The PDK used here is ASAP7 with modified .lib files: the timing, capacitance and power values were changed, while the .lef, .gds and wire RC files are unchanged. All results below are for the modified .lib, and differ from what the original PDK gives.

### config.mk
export PLATFORM = asap7
export DESIGN_NAME = fetch_sequencer
export DESIGN_NICKNAME = d
export VERILOG_FILES = /design/src/rtl/fetch_sequencer.sv
export SDC_FILE = /design/constraint.sdc
export NUM_CORES = 1
export LEC_CHECK = 0
export ABC_CLOCK_PERIOD_IN_PS = 1280
export BUFFER_PORTS_ARGS = -buffer_cell BUFx4_ASAP7_75t_R
export CAP_MARGIN = 20
export CORE_MARGIN = 3
export CORE_UTILIZATION = 60
export CORNER = WC
export DETAILED_ROUTE_END_ITERATION = 10
export GPL_TIMING_DRIVEN = 0
export HOLD_SLACK_MARGIN = 3.0
export PLACE_DENSITY = 0.84
export SYNTH_ARGS = -nofsm -noshare
export SYNTH_HDL_FRONTEND = slang
export SYNTH_SLANG_ARGS = --single-unit
export TNS_END_PERCENT = 5
export WC_NLDM_LIB_FILES = /design/modified/asap7sc7p5t_AO_RVT_SS_nldm_211120.lib /design/modified/asap7sc7p5t_INVBUF_RVT_SS_nldm_220122.lib /design/modified/asap7sc7p5t_OA_RVT_SS_nldm_211120.lib /design/modified/asap7sc7p5t_SIMPLE_RVT_SS_nldm_211120.lib /design/modified/asap7sc7p5t_SEQ_RVT_SS_nldm_220123.lib
### constraint.sdc
# times in ps, capacitances in fF
create_clock -name clk -period 1280 [get_ports clk]
set_input_delay 128 -clock clk [delete_from_list [all_inputs] [get_ports clk]]
set_output_delay 128 -clock clk [all_outputs]
set_load 1 [all_outputs]
### src/rtl/fetch_sequencer.sv
// Instruction fetch sequencer: issues one imem read per cycle, registers returned words for decode,
// absorbs a one-cycle stall with a single-entry skid buffer. Optional stop address via `FETCH_HALT_EN`.
module fetch_sequencer #(
  parameter logic [31:0] RESET_PC = 32'd0,
  parameter logic [31:0] HALT_PC  = 32'd60
) (
  input  logic        clk,
  input  logic        reset,
  input  logic        stall_flag,
  input  logic        branch_taken,
  input  logic [31:0] branch_target,
  output logic        imem_rd_en,
  output logic [9:0]  imem_addr,
  input  logic [31:0] imem_rdata,
  output logic [31:0] inp_instn,
  output logic [31:0] if_pc,
  output logic        if_valid,
  output logic        stall_flag_out,
  output logic        halted
);

`ifdef FETCH_HALT_EN
  typedef enum logic [1:0] {ST_RUN = 2'd0, ST_STALL = 2'd1, ST_HALT = 2'd2} state_t;
`else
  typedef enum logic [1:0] {ST_RUN = 2'd0, ST_STALL = 2'd1} state_t;
`endif

  state_t      r_state;
  logic [31:0] r_pc;
  logic        r_pending;
  logic [31:0] r_pend_pc;
  logic        r_skid_valid;
  logic [31:0] r_skid_instn;
  logic [31:0] r_skid_pc;
  logic [31:0] r_inp_instn;
  logic [31:0] r_if_pc;
  logic        r_if_valid;
  logic        r_stall_out;

  logic        w_halt_hit;
  logic        w_redirect;
  logic        w_issue;

`ifdef FETCH_HALT_EN
  logic        r_halted;

  assign w_halt_hit = (r_state == ST_RUN) && (r_pc == HALT_PC);
  // Once halted, only reset restarts fetching; redirects are ignored.
  assign w_redirect = branch_taken && (r_state != ST_HALT);
  assign halted     = r_halted;
`else
  logic        w_unused_halt_pc;

  assign w_halt_hit       = 1'b0;
  assign w_redirect       = branch_taken;
  assign halted           = 1'b0;
  assign w_unused_halt_pc = ^HALT_PC;
`endif

  // A full skid blocks issue so at most one word is ever outstanding beyond the output register.
  assign w_issue = reset && (r_state == ST_RUN) && !stall_flag && !r_skid_valid
                   && !branch_taken && !w_halt_hit;

  assign imem_rd_en     = w_issue;
  assign imem_addr      = r_pc[11:2];
  assign inp_instn      = r_inp_instn;
  assign if_pc          = r_if_pc;
  assign if_valid       = r_if_valid;
  assign stall_flag_out = r_stall_out;

  always_ff @(posedge clk or negedge reset) begin
    if (!reset) begin
      r_state      <= ST_RUN;
      r_pc         <= RESET_PC;
      r_pending    <= 1'b0;
      r_pend_pc    <= 32'd0;
      r_skid_valid <= 1'b0;
      r_skid_instn <= 32'd0;
      r_skid_pc    <= 32'd0;
      r_inp_instn  <= 32'd0;
      r_if_pc      <= 32'd0;
      r_if_valid   <= 1'b0;
      r_stall_out  <= 1'b0;
`ifdef FETCH_HALT_EN
      r_halted     <= 1'b0;
`endif
    end else begin
      r_stall_out <= stall_flag;
      if (w_redirect) begin
        // Redirect wins over stall and over any word returning this cycle.
        r_pc         <= branch_target & ~32'd3;
        r_pending    <= 1'b0;
        r_skid_valid <= 1'b0;
        r_if_valid   <= 1'b0;
        r_state      <= ST_RUN;
      end else begin
        r_pending <= w_issue;
        if (w_issue) begin
          r_pend_pc <= r_pc;
          r_pc      <= r_pc + 32'd4;
        end

        if (r_pending) begin
          if (stall_flag) begin
            r_skid_valid <= 1'b1;
            r_skid_instn <= imem_rdata;
            r_skid_pc    <= r_pend_pc;
          end else begin
            r_inp_instn <= imem_rdata;
            r_if_pc     <= r_pend_pc;
            r_if_valid  <= 1'b1;
          end
        end else if (r_skid_valid && !stall_flag) begin
          r_inp_instn  <= r_skid_instn;
          r_if_pc      <= r_skid_pc;
          r_if_valid   <= 1'b1;
          r_skid_valid <= 1'b0;
        end else if (!stall_flag) begin
          r_if_valid <= 1'b0;
        end

        case (r_state)
          ST_RUN: begin
`ifdef FETCH_HALT_EN
            if (w_halt_hit) begin
              r_state  <= ST_HALT;
              r_halted <= 1'b1;
            end else
`endif
            if (stall_flag) r_state <= ST_STALL;
          end
          ST_STALL: begin
            if (!stall_flag) r_state <= ST_RUN;
          end
          default: r_state <= r_state;
        endcase
      end
    end
  end

endmodule

### asap7_excerpts/config.mk
# Excerpt of asap7/config.mk
# The design's config.mk overrides what is set with ?=.
export DONT_USE_CELLS          = *x1p*_ASAP7* *xp*_ASAP7*
export DONT_USE_CELLS          += SDF* ICG*
export PLACE_DENSITY ?= 0.60
export MIN_ROUTING_LAYER       ?= M2
export MIN_CLK_ROUTING_LAYER   ?= M4
export MAX_ROUTING_LAYER       ?= M7
### asap7_excerpts/tech.lef
# Excerpt of asap7/lef/asap7_tech_1x_201209.lef
LAYER M1
  TYPE ROUTING ;
  DIRECTION VERTICAL ;
  PITCH 0.036 ;
  WIDTH 0.018 ;
END M1
LAYER M2
  TYPE ROUTING ;
  DIRECTION HORIZONTAL ;
  WIDTH 0.018 ;
  PITCH 0.045 0.036 ;
END M2
LAYER M3
  TYPE ROUTING ;
  DIRECTION VERTICAL ;
  PITCH 0.036 ;
  WIDTH 0.018 ;
END M3
LAYER M4
  TYPE ROUTING ;
  DIRECTION HORIZONTAL ;
  PITCH 0.048 ;
  WIDTH 0.024 ;
END M4
LAYER M5
  TYPE ROUTING ;
  DIRECTION VERTICAL ;
  PITCH 0.048 ;
  WIDTH 0.024 ;
END M5
LAYER M6
  TYPE ROUTING ;
  DIRECTION HORIZONTAL ;
  PITCH 0.064 ;
  WIDTH 0.032 ;
END M6
LAYER M7
  TYPE ROUTING ;
  DIRECTION VERTICAL ;
  PITCH 0.064 ;
  WIDTH 0.032 ;
  TYPE ROUTING ;
  DIRECTION VERTICAL ;
END M7
# Excerpt of asap7/lef/asap7sc7p5t_28_R_1x_220121a.lef
SITE asap7sc7p5t
  CLASS CORE ;
  SIZE 0.054 BY 0.270 ;
END asap7sc7p5t
### asap7_excerpts/setRC.tcl
# Excerpt of asap7/setRC.tcl
# Resistance in kohm and capacitance in fF, per um of wire. Final timing uses extracted values instead.
set_layer_rc -layer M2 -resistance 4.62311E-02 -capacitance 1.84542E-01
set_layer_rc -layer M3 -resistance 3.63251E-02 -capacitance 1.53955E-01
set_layer_rc -layer M4 -resistance 2.03083E-02 -capacitance 1.89434E-01
set_layer_rc -layer M5 -resistance 1.93005E-02 -capacitance 1.71593E-01
set_layer_rc -layer M6 -resistance 1.18619E-02 -capacitance 1.76146E-01
set_layer_rc -layer M7 -resistance 1.25311E-02 -capacitance 1.47030E-01
set_wire_rc -signal -resistance 3.23151E-02 -capacitance 1.73323E-01
set_wire_rc -clock -resistance 5.13971E-02 -capacitance 1.44549E-01
### asap7_excerpts/modified/cells.lib
/* modified .lib: these are not the original PDK's values */
/* An excerpt, not the whole library; the values are the modified ones that the flow read. It holds,
   for a selection of cell families, the type with the most instances after synthesis of run 1. Some
   cells of the worst setup path after synthesis of run 1 are included. Some of that path's arcs
   have their delay table, with only the index points near the path's slews and loads. Further
   tables are examples, with their first few index points only. Units and nominal conditions, the
   same in each file, are given once. Other cells, attributes and tables are omitted. */
/* /design/modified/asap7sc7p5t_AO_RVT_SS_nldm_211120.lib (modified) */
library (asap7sc7p5t_AO_RVT_SS_nldm_211120) {
  delay_model : table_lookup;
  capacitive_load_unit (1,ff);
  leakage_power_unit : "1pW";
  time_unit : "1ps";
  voltage_unit : "1V";
  nom_voltage : 0.63;
  lu_table_template (delay_template_7x7_x1) {
    variable_1 : input_net_transition;
    variable_2 : total_output_net_capacitance;
  }
  power_lut_template (power_template_7x7_x1) {
    variable_1 : input_transition_time;
    variable_2 : total_output_net_capacitance;
  }
  cell (AO21x1_ASAP7_75t_R) {
    area : 0.08748;
    leakage_power () {
      value : 2521;
    }
    pin (Y) {
      direction : output;
      function : "(A1 * A2) + (B)";
      max_capacitance : 46.08;
      timing () {
        related_pin : "A1";
        timing_sense : positive_unate;
        timing_type : combinational;
        cell_rise (delay_template_7x7_x1) {
          index_1 ("5, 10, 20");
          index_2 ("0.72, 1.44");
          values ( \
            "25.7569, 31.2378", \
            "27.075, 32.5591", \
            "29.6243, 35.0726" \
          );
        }
      }
      internal_power () {
        related_pin : "B";
        when : "(!A1 * !A2)";
        rise_power (power_template_7x7_x1) {
          index_1 ("5, 10");
          index_2 ("0.72, 1.44");
          values ( \
            "0.0850444, 0.0878343", \
            "0.082581, 0.0854788" \
          );
        }
      }
    }
    pin (A1) {
      direction : input;
      capacitance : 0.519651;
    }
    pin (A2) {
      direction : input;
      capacitance : 0.533535;
    }
    pin (B) {
      direction : input;
      capacitance : 0.534432;
    }
  }
}
/* /design/modified/asap7sc7p5t_INVBUF_RVT_SS_nldm_220122.lib (modified) */
library (asap7sc7p5t_INVBUF_RVT_SS_nldm_211120) {
  lu_table_template (delay_template_7x7_x1) {
    variable_1 : input_net_transition;
    variable_2 : total_output_net_capacitance;
  }
  cell (BUFx2_ASAP7_75t_R) {
    area : 0.0729;
    leakage_power () {
      value : 2036.77;
    }
    pin (Y) {
      direction : output;
      function : "A";
      max_capacitance : 92.16;
      timing () {
        related_pin : "A";
        timing_sense : positive_unate;
        timing_type : combinational;
        cell_rise (delay_template_7x7_x1) {
          index_1 ("5, 10, 20");
          index_2 ("5.76, 11.52, 23.04");
          values ( \
            "53.5369, 78.9445, 129.222", \
            "56.014, 81.5327, 131.701", \
            "60.9823, 86.4008, 136.722" \
          );
        }
      }
    }
    pin (A) {
      direction : input;
      capacitance : 0.562215;
    }
  }
  cell (INVx1_ASAP7_75t_R) {
    area : 0.04374;
    leakage_power () {
      value : 721.301;
    }
    pin (Y) {
      direction : output;
      function : "!A";
      max_capacitance : 46.08;
      timing () {
        related_pin : "A";
        timing_sense : negative_unate;
        timing_type : combinational;
        cell_fall (delay_template_7x7_x1) {
          index_1 ("40, 80");
          index_2 ("2.88, 5.76");
          values ( \
            "34.4781, 49.5423", \
            "47.55, 66.2515" \
          );
        }
      }
    }
    pin (A) {
      direction : input;
      capacitance : 0.549828;
    }
  }
}
/* /design/modified/asap7sc7p5t_OA_RVT_SS_nldm_211120.lib (modified) */
library (asap7sc7p5t_OA_RVT_SS_nldm_211120) {
  lu_table_template (delay_template_7x7_x1) {
    variable_1 : input_net_transition;
    variable_2 : total_output_net_capacitance;
  }
  power_lut_template (power_template_7x7_x1) {
    variable_1 : input_transition_time;
    variable_2 : total_output_net_capacitance;
  }
  cell (OA21x2_ASAP7_75t_R) {
    area : 0.10206;
    leakage_power () {
      value : 2071.41;
    }
    pin (Y) {
      direction : output;
      function : "(A1 * B) + (A2 * B)";
      max_capacitance : 92.16;
      timing () {
        related_pin : "A1";
        timing_sense : positive_unate;
        timing_type : combinational;
        cell_rise (delay_template_7x7_x1) {
          index_1 ("5, 10");
          index_2 ("1.44, 2.88");
          values ( \
            "26.8756, 32.0396", \
            "28.2383, 33.4094" \
          );
        }
      }
      internal_power () {
        related_pin : "B";
        when : "(!A1 * A2)";
        rise_power (power_template_7x7_x1) {
          index_1 ("5, 10");
          index_2 ("1.44, 2.88");
          values ( \
            "0.158302, 0.165256", \
            "0.156087, 0.162796" \
          );
        }
      }
    }
    pin (A1) {
      direction : input;
      capacitance : 0.461705;
    }
    pin (A2) {
      direction : input;
      capacitance : 0.488632;
    }
    pin (B) {
      direction : input;
      capacitance : 0.478447;
    }
  }
}
/* /design/modified/asap7sc7p5t_SIMPLE_RVT_SS_nldm_211120.lib (modified) */
library (asap7sc7p5t_SIMPLE_RVT_SS_nldm_211120) {
  lu_table_template (delay_template_7x7_x1) {
    variable_1 : input_net_transition;
    variable_2 : total_output_net_capacitance;
  }
  cell (AND3x1_ASAP7_75t_R) {
    area : 0.08748;
    leakage_power () {
      value : 1794.28;
    }
    pin (Y) {
      direction : output;
      function : "(A * B * C)";
      max_capacitance : 46.08;
      timing () {
        related_pin : "A";
        timing_sense : positive_unate;
        timing_type : combinational;
        cell_rise (delay_template_7x7_x1) {
          index_1 ("5, 10");
          index_2 ("0.72, 1.44");
          values ( \
            "26.8613, 31.7477", \
            "27.8752, 32.7329" \
          );
        }
      }
    }
    pin (A) {
      direction : input;
      capacitance : 0.581588;
    }
    pin (B) {
      direction : input;
      capacitance : 0.541801;
    }
    pin (C) {
      direction : input;
      capacitance : 0.540964;
    }
  }
  cell (MAJx2_ASAP7_75t_R) {
    area : 0.13122;
    leakage_power () {
      value : 2475.4;
    }
    pin (Y) {
      direction : output;
      function : "(A * B) + (A * C) + (B * C)";
      max_capacitance : 92.16;
      timing () {
        related_pin : "A";
        timing_sense : positive_unate;
        timing_type : combinational;
        cell_rise (delay_template_7x7_x1) {
          index_1 ("5, 10, 20");
          index_2 ("1.44, 2.88");
          values ( \
            "34.2468, 40.6075", \
            "35.8942, 42.2372", \
            "39.3471, 45.6761" \
          );
        }
      }
    }
    pin (A) {
      direction : input;
      capacitance : 0.689291;
    }
    pin (B) {
      direction : input;
      capacitance : 1.29733;
    }
    pin (C) {
      direction : input;
      capacitance : 1.09445;
    }
  }
  cell (NAND2x1_ASAP7_75t_R) {
    area : 0.08748;
    leakage_power () {
      value : 1009.7;
    }
    pin (Y) {
      direction : output;
      function : "(!A) + (!B)";
      max_capacitance : 46.08;
      timing () {
        related_pin : "A";
        timing_sense : negative_unate;
        timing_type : combinational;
        cell_rise (delay_template_7x7_x1) {
          index_1 ("20, 40, 80");
          index_2 ("0.72, 1.44, 2.88");
          values ( \
            "22.7609, 28.1353, 38.6757", \
            "30.293, 36.448, 47.1715", \
            "40.9015, 49.3023, 63.0821" \
          );
        }
      }
    }
    pin (A) {
      direction : input;
      capacitance : 1.02664;
    }
    pin (B) {
      direction : input;
      capacitance : 1.02613;
    }
  }
  cell (NOR2x1_ASAP7_75t_R) {
    area : 0.08748;
    leakage_power () {
      value : 1920.59;
    }
    pin (Y) {
      direction : output;
      function : "(!A * !B)";
      max_capacitance : 46.08;
      timing () {
        related_pin : "A";
        timing_sense : negative_unate;
        timing_type : combinational;
        cell_fall (delay_template_7x7_x1) {
          index_1 ("20, 40, 80");
          index_2 ("2.88, 5.76");
          values ( \
            "26.8408, 40.2355", \
            "34.1622, 47.3715", \
            "46.7365, 62.246" \
          );
        }
      }
    }
    pin (A) {
      direction : input;
      capacitance : 0.817978;
    }
    pin (B) {
      direction : input;
      capacitance : 0.831419;
    }
  }
  cell (OR3x1_ASAP7_75t_R) {
    area : 0.08748;
    leakage_power () {
      value : 1382;
    }
    pin (Y) {
      direction : output;
      function : "(A) + (B) + (C)";
      max_capacitance : 46.08;
      timing () {
        related_pin : "A";
        timing_sense : positive_unate;
        timing_type : combinational;
        cell_rise (delay_template_7x7_x1) {
          index_1 ("5, 10");
          index_2 ("0.72, 1.44, 2.88");
          values ( \
            "26.1811, 32.8137, 45.5231", \
            "28.5546, 35.2198, 47.9891" \
          );
        }
      }
    }
    pin (A) {
      direction : input;
      capacitance : 0.659015;
    }
    pin (B) {
      direction : input;
      capacitance : 0.613084;
    }
    pin (C) {
      direction : input;
      capacitance : 0.613709;
    }
  }
  cell (TIEHIx1_ASAP7_75t_R) {
    area : 0.04374;
    leakage_power () {
      value : 1.27523;
    }
    pin (H) {
      direction : output;
      function : "1";
    }
  }
  cell (XNOR2x2_ASAP7_75t_R) {
    area : 0.16038;
    leakage_power () {
      value : 3607.96;
    }
    pin (Y) {
      direction : output;
      function : "(A * B) + (!A * !B)";
      max_capacitance : 92.16;
      timing () {
        related_pin : "A";
        timing_sense : positive_unate;
        timing_type : combinational;
        when : "B";
        cell_rise (delay_template_7x7_x1) {
          index_1 ("5, 10");
          index_2 ("1.44, 2.88");
          values ( \
            "39.6379, 46.953", \
            "41.2829, 48.6006" \
          );
        }
      }
    }
    pin (A) {
      direction : input;
      capacitance : 1.07361;
    }
    pin (B) {
      direction : input;
      capacitance : 1.02196;
    }
  }
}
/* /design/modified/asap7sc7p5t_SEQ_RVT_SS_nldm_220123.lib (modified) */
library (asap7sc7p5t_SEQ_RVT_SS_nldm_220123) {
  lu_table_template (delay_template_7x7) {
    variable_1 : input_net_transition;
    variable_2 : total_output_net_capacitance;
  }
  power_lut_template (passive_power_template_7x1) {
    variable_1 : input_transition_time;
  }
  cell (DFFASRHQNx1_ASAP7_75t_R) {
    area : 0.37908;
    leakage_power () {
      value : 3643.99;
    }
    pin (QN) {
      direction : output;
      function : "IQN";
      max_capacitance : 46.08;
      timing () {
        related_pin : "CLK";
        timing_sense : non_unate;
        timing_type : rising_edge;
        cell_rise (delay_template_7x7) {
          index_1 ("5, 10, 20");
          index_2 ("0.72, 1.44, 2.88");
          values ( \
            "72.3947, 80.2002, 93.1434", \
            "74.163, 81.9827, 94.9221", \
            "77.7325, 85.5597, 98.5008" \
          );
        }
      }
    }
    pin (CLK) {
      direction : input;
      capacitance : 0.373225;
      internal_power () {
        when : "(!D * !RESETN * !SETN * !QN)";
        rise_power (passive_power_template_7x1) {
          index_1 ("5, 10, 20");
          values ( \
            "0.197409, 0.195947, 0.193632" \
          );
        }
      }
    }
    pin (D) {
      direction : input;
      capacitance : 0.453917;
    }
    pin (RESETN) {
      direction : input;
      capacitance : 0.605461;
    }
    pin (SETN) {
      direction : input;
      capacitance : 0.882713;
    }
    ff (IQN,IQNN) {
      clear : "!SETN";
      clocked_on : "CLK";
      next_state : "!D";
      preset : "!RESETN";
    }
  }
}
Results with the modified .lib:
**Cells and area after synthesis of run 1, for the excerpt's cell types**

Instances and area:

| cell | count | area (um^2) |
|---|---|---|
| DFFASRHQNx1 | 189 | 71.646 |
| INVx1 | 134 | 5.861 |
| AO21x1 | 122 | 10.673 |
| NAND2x1 | 101 | 8.835 |
| OA21x2 | 96 | 9.798 |
| NOR2x1 | 74 | 6.474 |
| BUFx2 | 72 | 5.249 |
| OR3x1 | 34 | 2.974 |
| AND3x1 | 9 | 0.787 |
| XNOR2x2 | 1 | 0.160 |
| MAJx2 | 1 | 0.131 |
| TIEHIx1 | 1 | 0.044 |
| other types (18) | 112 | 13.005 |
| all cells | 946 | 135.638 |

**Slew, load and delay along the worst setup path after synthesis of run 1**

No wires, ideal clock.

- Path type: in2out
- Input arrival: 128.0 ps

Arcs:

| cell | arc | edges | input transition (ps) | load capacitance (fF) | cell delay (ps) | arrival at the output (ps) |
|---|---|---|---|---|---|---|
| BUFx2 | A to Y | rise to rise | 0.0 | 5.86 | 51.5 | 179.5 |
| NOR2x1 | A to Y | rise to fall | 63.9 | 4.76 | 51.2 | 230.8 |
| NAND2x1 | A to Y | fall to rise | 59.9 | 1.63 | 44.5 | 275.2 |
| INVx1 | A to Y | rise to fall | 50.1 | 3.67 | 42.1 | 317.4 |
| BUFx2 | A to Y | fall to fall | 49.6 | 4.83 | 71.8 | 389.1 |
| BUFx2 | A to Y | fall to fall | 43.3 | 5.84 | 73.0 | 462.1 |

- Arrival time: 462.1 ps
- Data required time: 1152.0 ps
- Path slack: 689.9 ps

Results with the modified .lib:
==> results of run 1 <==
## per-layer routing
layer / global-route usage [%] / vias to the layer above
M1: - / 3730
M2: 20.5 / 5655
M3: 17.8 / 905
M4: 2.99 / 126
M5: 2.85 / 2
M6: 0 / 0
M7: 0 / -
## path summary, 6_finish.rpt
| path | start | end | slack [ps] | cells after the start |
|---|---|---|---|---|
| setup / recovery | reset | imem_rd_en | 293 | 10 |
| hold / removal | branch_target[22] | r_pc[22]$_DFFE_PN0P_ | 13 | 4 |
| setup reg to reg | r_pc[7]$_DFFE_PN0P_ | r_pc[31]$_DFFE_PN0P_ | 671 | 6 |
| hold reg to reg | r_pend_pc[8]$_DFFE_PN0P_ | r_pend_pc[8]$_DFFE_PN0P_ | 84 | 1 |
| max in group asynchronous | reset | r_pc[25]$_DFFE_PN0P_ | 1065 | 4 |
| min in group asynchronous | reset | r_skid_instn[20]$_DFFE_PN0P_ | 30 | 3 |
## cell type report
type,instances,area [um2]
Buffer,73,5.34
Clock buffer,22,4.51
Clock inverter,10,0.962
Fill cell,1064,46.8
Inverter,134,5.86
Multi-Input combinational cell,548,52.7
Sequential cell,189,71.6
Tap cell,108,3.15
Tie cell,192,8.40
Timing Repair Buffer,190,18.7
## metrics by stage
step | area [um2] | std cells
4_1_cts | 171 | 1458
3_3_place_gp | 161 | 1383
3_5_place_dp | 162 | 1385
6_report | 171 | 1466
5_1_grt | 171 | 1466
2_1_floorplan | 144 | 1136
## placed cells by master (no fill, tap or decap), drive strengths merged, types with 3 or more instances in the layout
cell	n
AOI21	8
NAND2	101
TIEHI	189
OR4	14
INV	143
DFFASRHQN	189
OR2	9
OR3	34
AND3	9
AO32	13
AND2	3
AO21	122
OA21	96
AO221	11
NOR2	74
OA211	32
OR5	9
BUF	285
TIELO	3
## cells in the mapped netlist
| cell type | instances | area, um2 |
|---|---|---|
| TIELOx1 | 1 | 0.0437 |
| AND2x2 | 3 | 0.262 |
| AOI21x1 | 8 | 0.933 |
| OR5x1 | 9 | 1.05 |
| AND3x1 | 9 | 0.787 |
| OR2x2 | 9 | 0.787 |
| NOR2x1 | 74 | 6.47 |
| NOR3x1 | 1 | 0.160 |
| BUFx3 | 1 | 0.0875 |
| MAJx2 | 1 | 0.131 |
| NAND3x1 | 1 | 0.160 |
| INVx1 | 134 | 5.86 |
| OR4x1 | 14 | 1.43 |
| BUFx2 | 72 | 5.25 |
| XNOR2x2 | 1 | 0.160 |
| NAND2x1 | 101 | 8.84 |
| OAI21x1 | 2 | 0.233 |
| OA21x2 | 96 | 9.80 |
| OA211x2 | 32 | 3.73 |
| AO21x1 | 122 | 10.7 |
| AND5x1 | 1 | 0.117 |
| OR3x1 | 34 | 2.97 |
| AO222x2 | 2 | 0.350 |
| AO32x1 | 13 | 1.52 |
| TIEHIx1 | 1 | 0.0437 |
| DFFASRHQNx1 | 189 | 71.6 |
| AO221x1 | 11 | 1.60 |
| AOI211x1 | 1 | 0.175 |
| AO22x1 | 2 | 0.262 |
| AND4x1 | 1 | 0.102 |
## cells by family after synthesis
| family | after synthesis | synth area share (%) |
|---|---|---|
| flops | 189 | 52.8 |
| other cells | 2 | 0.0645 |
| fa+ha+maj | 1 | 0.0967 |
| simple gates | 257 | 17.1 |
| xor+xnor | 1 | 0.118 |
| compound gates | 289 | 21.6 |
| buf+inv | 207 | 8.26 |
## sequential cells by signal (all words and copies together), names as in the netlist
signal,flops
if_pc,30
if_valid,1
inp_instn,32
r_pc,30
r_pend_pc,30
r_pending,1
r_skid_instn,32
r_skid_pc,30
r_skid_valid,1
r_state,1
stall_flag_out,1
## critical path, cell delays in order
cell and delay [ps]:
BUFx2 27, BUFx2 38, BUFx10 70, BUFx24 94, AND3x1 84, NAND2x1 39
INVx1 59, BUFx2 97, BUFx2 95, BUFx4 79
## power groups by stage
stage / combinational (uW) / clock [uW] / sequential [uW]
floorplan: 82.9 / 0 / 179
global placement: 126 / 0 / 181
detailed placement: 129 / 0 / 181
CTS: 131 / 103 / 178
global route: 138 / 108 / 180
finish: 131 / 103 / 178
==> results.py, run 1 <==
metrics = {
    "outcome": {
        "status": "complete, no violations",
    },
    "routing": {
        "postRouteWirelength_mm": 3.36,
        "m3RoutedLength_mm": 1.61,
        "post_drt_via_cell_ratio": 7.11,
        "dr_wl_m4_um": 504,
        "initialDrtViolationCount": 231,
        "post-route-drc-count": 0,
        "detail_route.wl_per_cell_um": 2.29,
        "final_antenna_net_count": 0,
        "drt-pass1-iter-count": 4,
        "dr_total_vias": 10418,
        "detail_route.wirelength.m2_mm": 1.06,
    },
    "place": {
        "placement.setup.worst_slack_ps": 380,
        "placer_s_final_routability_congestion_estimate": 0.567,
        "hpwlAfterDp_mm": 2.52,
        "port_buffers": 139,
    },
    "global_route": {
        "first_global_vias": 9206,
        "gr-total-overflow": 0,
        "track_usage_pct": 9.03,
        "grt_start_max_net_pins": 71,
        "grt_first_pass_wirelength_mm": 5.08,
    },
    "timing": {
        "finalWorstPathRequiredPeriod_ps": 987,
        "finalHoldViolCount": 0,
        "rsz0062_at_grt": "false",
        "fmaxAchievable_ghz": 1.01,
        "setup_viol": 0,
        "worst_clock_skew_ps": 13.3,
        "timing.setup.tns_ps": 0,
        "tightest_slew_ps": 157,
        "setup_ws_ps": 293,
        "slew_headroom_pct": 50.8,
        "finalCritPeriodShare_pct": 77.1,
        "fin_hold_ws_ps": 13.0,
        "drv_slew": 0,
    },
    "worst_setup_path": {
        "critical_path_peak_fanout": 70,
        "arrival_ps": 859,
        "criticalPathCategory": "in2out",
        "endpoint_kind": "output pin",
        "required_ps": 1152,
        "timing.critical_path.from_type": "primary input",
    },
    "power_and_ir_drop": {
        "max-vdd-ir-drop_uv": 983,
        "total_leakage_power_uw": 1.73,
        "comb_power_share_pct": 31.7,
        "cellPowerDensity_nw_per_um2": 2400,
        "p_seq_share_pct": 43.3,
        "switching_part_of_the_total_pct": 29.2,
        "switching_power_uw": 120,
        "internal_power_contribution_uw": 290,
        "power.clock.fraction_pct": 25.0,
        "power.total_uw": 412,
    },
    "clock_network": {
        "cts.sinks": 189,
        "clkLatencyLatePin_ps": 185,
        "max-clock-path-buffers": 2,
        "post_cts_hold_buffer_count": 41,
        "path_clk_slew_ps": 38,
        "cts_tree": "built",
        "postCtsResizedCells": 0,
        "h_tree_depth_reported_by_cts": 4,
        "numCtsBuffers": 17,
        "cts-root-buf": "BUFx4",
        "post_cts_setup_repair_buffer_count": 0,
    },
    "floorplanning": {
        "initial_core_util_pct": 62.2,
        "number_of_placed_i_o_pins": 146,
        "core_um2": 218,
        "die_area_um2": 442,
        "die_height_um": 21.0,
        "core.rowCount": 54,
        "floorplan.die.width_um": 21.0,
    },
    "cells_and_area": {
        "area_growth_pct": 26.3,
        "post_route_cells_drive_above_1_share_pct": 32.0,
        "final_nets": 1413,
        "antenna-diode-count": 0,
        "final_core_utilization_pct": 78.5,
    },
    "logic_synthesis": {
        "synth_warnings": 1,
        "syn-instance-count": 946,
        "synthesis.area_per_instance_um2": 0.143,
        "synth_seq_area_share_pct": 52.8,
        "postSynthRegisterBits": 189,
        "yosys.cell_types.count": 30,
        "netlist_area_um2": 136,
    },
    "min_path": {
        "worstHoldPathType": "in2reg",
    },
    "run": {
        "max_cap_violations": 0,
    },
}
Note: power is estimated with default switching activity, not from simulation.
==> run 2: changes to the inputs <==
- ABC_CLOCK_PERIOD_IN_PS: 1280 -> 1010
- CORE_UTILIZATION: 60 -> 58
- PLACE_DENSITY: 0.84 -> 0.82
- clock period: 1280 -> 1010 ps (I/O delays scaled with it)
Results with the modified .lib:
==> run 2 against run 1 <==
Sequential share of layout area shrank 0.74 points. Die area grew 2.5%. First-iteration DRC count up 58%. Clock skew decreased by 0.20 ps. Critical endpoint unchanged. Setup slack got worse by 150 ps.
==> results.py, run 2 (same netlist as run 1, synthesis figures left out) <==
metrics = {
    "floorplanning": {
        "number_of_placed_i_o_pins": 146,
        "floorplan.die.width_um": 21.3,
        "die_area_um2": 453,
        "initial_core_util_pct": 60.0,
        "core.rowCount": 55,
        "core_um2": 226,
        "die_height_um": 21.3,
    },
    "cells_and_area": {
        "area_growth_pct": 28.6,
        "fillerInstances": 1124,
        "final_nets": 1456,
        "layout_common_cells": "DFFASRHQNx1, TIEHIx1, BUFx2, BUFx4, INVx1",
        "final_core_utilization_pct": 77.1,
        "antenna-diode-count": 0,
        "multi_input_area_um2": 52.7,
        "register_area_um2": 71.6,
        "post_route_cells_drive_above_1_share_pct": 34.2,
    },
    "routing": {
        "post-route-drc-count": 0,
        "final_antenna_net_count": 0,
        "initialDrtViolationCount": 365,
        "dr_total_vias": 10691,
        "detail_route.wl_per_cell_um": 2.31,
        "postRouteWirelength_mm": 3.49,
        "post_drt_via_cell_ratio": 7.08,
        "drt-pass1-iter-count": 4,
    },
    "worst_setup_path": {
        "required_ps": 909,
        "endpoint_kind": "output pin",
        "criticalPathCategory": "in2out",
        "critical_path_peak_fanout": 69,
        "max_stage_delay_ps": 100,
        "cp_cell_sequence": "BUFx2 > BUFx2 > BUFx10 > BUFx24 > AND3x1 > NAND2x1 > INVx1 > BUFx2 > BUFx2 > BUFx4",
        "cp_slowest_cell": "BUFx2",
        "r2r_slack_ps": 399,
        "timing.critical_path.from_type": "primary input",
        "crit_path_frequent_cell": "BUFx2",
        "arrival_ps": 770,
    },
    "timing": {
        "worst_clock_skew_ps": 13.1,
        "finalHoldViolCount": 0,
        "slew_headroom_pct": 51.9,
        "drv_slew": 0,
        "setup_viol": 0,
        "tightest_slew_ps": 154,
        "finalWorstPathRequiredPeriod_ps": 871,
        "fmaxAchievable_ghz": 1.15,
        "finalCritPeriodShare_pct": 86.2,
        "rsz0062_at_grt": "false",
    },
    "clock_network": {
        "path_clk_slew_ps": 35,
        "cts-root-buf": "BUFx4",
        "cts_tree": "built",
        "post_cts_setup_repair_buffer_count": 0,
        "h_tree_depth_reported_by_cts": 4,
        "numCtsBuffers": 17,
        "post_cts_hold_buffer_count": 68,
        "clkLatencyLatePin_ps": 187,
        "max-clock-path-buffers": 2,
        "cts.sinks": 189,
    },
    "outcome": {
        "status": "complete, no violations",
    },
    "global_route": {
        "first_global_vias": 9536,
        "track_usage_pct": 9.05,
        "grt_start_max_net_pins": 70,
        "grt_first_pass_wirelength_mm": 5.29,
        "gr-total-overflow": 0,
    },
    "power_and_ir_drop": {
        "total_leakage_power_uw": 1.77,
        "max-vdd-ir-drop_uv": 1490,
        "power.total_uw": 522,
        "cellPowerDensity_nw_per_um2": 2990,
    },
    "run": {
        "max_cap_violations": 0,
    },
    "min_path": {
        "worstHoldPathType": "in2reg",
    },
    "place": {
        "port_buffers": 139,
        "hpwlAfterDp_mm": 2.57,
        "placer_s_final_routability_congestion_estimate": 0.554,
    },
}
==> run 2: changes by cell type in the layout (fill, tap and decap cells not counted) <==
cell	before	now
BUFx2	121	163
INVx1	138	136
BUFx12f	4	3
BUFx3	2	3
BUFx8	0	1
CKINVDCx5p33	0	1
CKINVDCx6p67	1	0
INVx5	1	2
==> run 2: through the flow <==
stage	TNS (ps)	cell area [um2]	setup slack, ps	hold slack, ps	cells
finish	0	174	139	13.3	1510
global route	0	174	123	3.04	1510
floorplan	0	144	458	73.9	1136
detailed placement	0	162	151	82.8	1387
CTS	0	173	154	3.01	1486
global placement	-71.0	161	-71.0	81.9	1385
==> run 2: where the power goes <==
group | total [uW] | leakage [uW] | switching (uW) | internal [uW]
registers | 226 | 0.433 | 24.2 | 201
clock network | 128 | 0.108 | 60.0 | 67.8
logic | 168 | 1.23 | 69.7 | 97.0
total | 522 | 1.77 | 154 | 366
==> run 2: layer usage <==
metal / up-vias / wire length [um] / global-route usage (%)
M1: 3815 / - / -
M2: 5812 / 1110 / 20.4
M3: 950 / 1710 / 18.2
M4: 112 / 517 / 3.02
M5: 2 / 155 / 2.71
M6: 0 / 0 / 0
M7: - / 0 / 0
==> run 2: area by class of cell <==
cell class / instances / area share, %
plain buffers: 73 / 3.06
multi-input cells: 548 / 30.2
repair buffers: 233 / 12.6
tie cells: 192 / 4.82
inverters: 134 / 3.36
flip-flops and latches: 189 / 41.1
well taps: 110 / 1.84
clock inverters: 9 / 0.543
clock buffers: 22 / 2.48
==> run 2: final timing paths <==
kind,from,endpoint,cells after the start
setup / recovery,reset,imem_rd_en,10
hold / removal,imem_rdata[2],r_skid_instn[2]$_DFFE_PN0P_,3
setup reg to reg,r_pc[7]$_DFFE_PN0P_,r_pc[31]$_DFFE_PN0P_,6
hold reg to reg,r_pend_pc[19]$_DFFE_PN0P_,r_pend_pc[19]$_DFFE_PN0P_,1
max in group asynchronous,reset,inp_instn[29]$_DFFE_PN0P_,4
min in group asynchronous,reset,r_skid_instn[18]$_DFFE_PN0P_,4
==> run 2: critical path: cells and delay by family <==
family,cells,cell delay [ps]
buf+inv,8,509
simple gates,2,124
==> run 3: changes to the inputs <==
- CORE_UTILIZATION: 58 -> 40
- PLACE_DENSITY: 0.82 -> unset
Results with the modified .lib:
==> run 3 against run 2 <==
Hold slack improved by 6.6 ps. Global-route usage decreased by 1.8 points. Critical path depth decreased by 4. Critical endpoint unchanged. Cell count increased by 3.0%. Final area increased by 1.5%.
==> results.py, run 3 (same netlist as run 1, synthesis figures left out) <==
metrics = {
    "outcome": {
        "status": "complete, no violations",
    },
    "floorplanning": {
        "number_of_placed_i_o_pins": 146,
        "initial_core_util_pct": 40.8,
        "die_height_um": 24.4,
        "floorplan.die.width_um": 24.4,
        "core.rowCount": 67,
        "die_area_um2": 596,
        "core_um2": 332,
    },
    "routing": {
        "dr_total_vias": 10535,
        "m3RoutedLength_mm": 1.73,
        "drt-pass1-iter-count": 3,
        "detail_route.wirelength.m2_mm": 1.39,
        "dr_wl_m4_um": 364,
        "post-route-drc-count": 0,
        "detail_route.wl_per_cell_um": 2.35,
        "postRouteWirelength_mm": 3.65,
        "post_drt_via_cell_ratio": 6.77,
        "initialDrtViolationCount": 184,
        "final_antenna_net_count": 0,
    },
    "power_and_ir_drop": {
        "max-vdd-ir-drop_uv": 1170,
        "power.total_uw": 524,
        "cellPowerDensity_nw_per_um2": 2960,
        "total_leakage_power_uw": 1.80,
    },
    "clock_network": {
        "h_tree_depth_reported_by_cts": 4,
        "max-clock-path-buffers": 2,
        "path_clk_slew_ps": 37,
        "post_cts_setup_repair_buffer_count": 0,
        "clkLatencyLatePin_ps": 192,
        "numCtsBuffers": 17,
        "cts-root-buf": "BUFx4",
        "cts_tree": "built",
        "post_cts_hold_buffer_count": 99,
        "cts.sinks": 189,
    },
    "global_route": {
        "grt_first_pass_wirelength_mm": 5.44,
        "grt_start_max_net_pins": 55,
        "track_usage_pct": 7.30,
        "first_global_vias": 9266,
        "gr-total-overflow": 0,
    },
    "worst_setup_path": {
        "endpoint_kind": "output pin",
        "cp_cell_sequence": "AND3x1 > NAND2x1 > INVx1 > BUFx2 > BUFx2 > BUFx4",
        "critical_path_peak_fanout": 11,
        "arrival_ps": 780,
        "cp_slowest_cell": "DFFASRHQNx1",
        "crit_path_frequent_cell": "BUFx2",
        "crit_buf_inv": 4,
        "criticalPathCategory": "reg2out",
        "max_stage_delay_ps": 119,
        "cpLargestDelayFamily": "buffers and inverters",
        "timing.critical_path.from_type": "register",
        "required_ps": 909,
    },
    "cells_and_area": {
        "layout_common_cells": "DFFASRHQNx1, TIEHIx1, BUFx2, BUFx4, INVx1",
        "area_growth_pct": 30.6,
        "multi_input_area_um2": 52.7,
        "post_route_cells_drive_above_1_share_pct": 35.3,
        "register_area_um2": 71.6,
        "final_nets": 1476,
        "final_core_utilization_pct": 53.3,
        "fillerInstances": 1833,
        "antenna-diode-count": 0,
    },
    "timing": {
        "finalCritPeriodShare_pct": 87.3,
        "fmaxAchievable_ghz": 1.13,
        "tightest_slew_ps": 155,
        "rsz0062_at_grt": "false",
        "worst_clock_skew_ps": 14.1,
        "finalHoldViolCount": 0,
        "drv_slew": 0,
        "setup_viol": 0,
        "slew_headroom_pct": 51.6,
        "finalWorstPathRequiredPeriod_ps": 881,
    },
    "place": {
        "port_buffers": 139,
        "placer_s_final_routability_congestion_estimate": 0.576,
        "hpwlAfterDp_mm": 2.67,
    },
    "min_path": {
        "worstHoldPathType": "in2reg",
    },
    "run": {
        "max_cap_violations": 0,
    },
}
-- run 3: cell types whose count changed in the layout (fill, tap and decap cells not counted), sizes merged --
cell	previous run	this run
INV	142	144
BUF	328	347
-- run 3: tightest hold or removal path, stage by stage --
cell     delay, ps
BUFx2           31
BUFx4           53
NAND2x1         18
OA21x2          24
OAI21x1          8
-- run 3: path summary, 6_finish.rpt --
| check | start | endpoint | slack, ps | depth (start not counted) |
|---|---|---|---|---|
| setup reg to reg | r_pc[5]$_DFFE_PN0P_ | r_pc[19]$_DFFE_PN0P_ | 395 | 6 |
| hold / removal | branch_target[22] | r_pc[22]$_DFFE_PN0P_ | 20 | 5 |
| min in group asynchronous | reset | inp_instn[19]$_DFFE_PN0P_ | 29 | 4 |
| hold reg to reg | r_pend_pc[10]$_DFFE_PN0P_ | r_pend_pc[10]$_DFFE_PN0P_ | 82 | 1 |
| setup / recovery | r_skid_valid$_DFFE_PN0P_ | imem_rd_en | 129 | 6 |
| max in group asynchronous | reset | r_pc[19]$_DFFE_PN0P_ | 829 | 5 |
-- run 3: per-stage QoR --
stage	area (um2)	hold WS, ps	setup TNS, ps	worst slack, ps	instances
2_1_floorplan	144	73.9	0	458	1136
3_3_place_gp	162	82.8	-98.4	-98.4	1409
3_5_place_dp	163	83.7	0	183	1412
4_1_cts	176	3.27	0	130	1543
5_1_grt	177	4.25	0	91.5	1555
6_report	177	19.8	0	129	1555
-- run 3: power breakdown --
part / leakage (uW) / internal [uW] / switching [uW] / total [uW]
Sequential: 0.433 / 201 / 23.3 / 225
Combinational: 1.26 / 98.0 / 68.6 / 168
Clock: 0.111 / 67.8 / 63.4 / 131
Total: 1.80 / 367 / 155 / 524
-- run 3: final cells by class --
class / instances / share of cell area (%)
well taps: 134 / 2.21
plain buffers: 73 / 3.01
repair buffers: 253 / 13.4
tie cells: 192 / 4.74
flip-flops and latches: 189 / 40.5
multi-input cells: 548 / 29.8
inverters: 134 / 3.31
clock inverters: 11 / 0.683
clock buffers: 21 / 2.40
-- run 3: metal layers --
metal	up-vias	track usage, %
M1	3856	-
M2	5968	16.8
M3	597	14.3
M4	112	2.30
M5	2	2.18
M6	0	0
M7	-	0
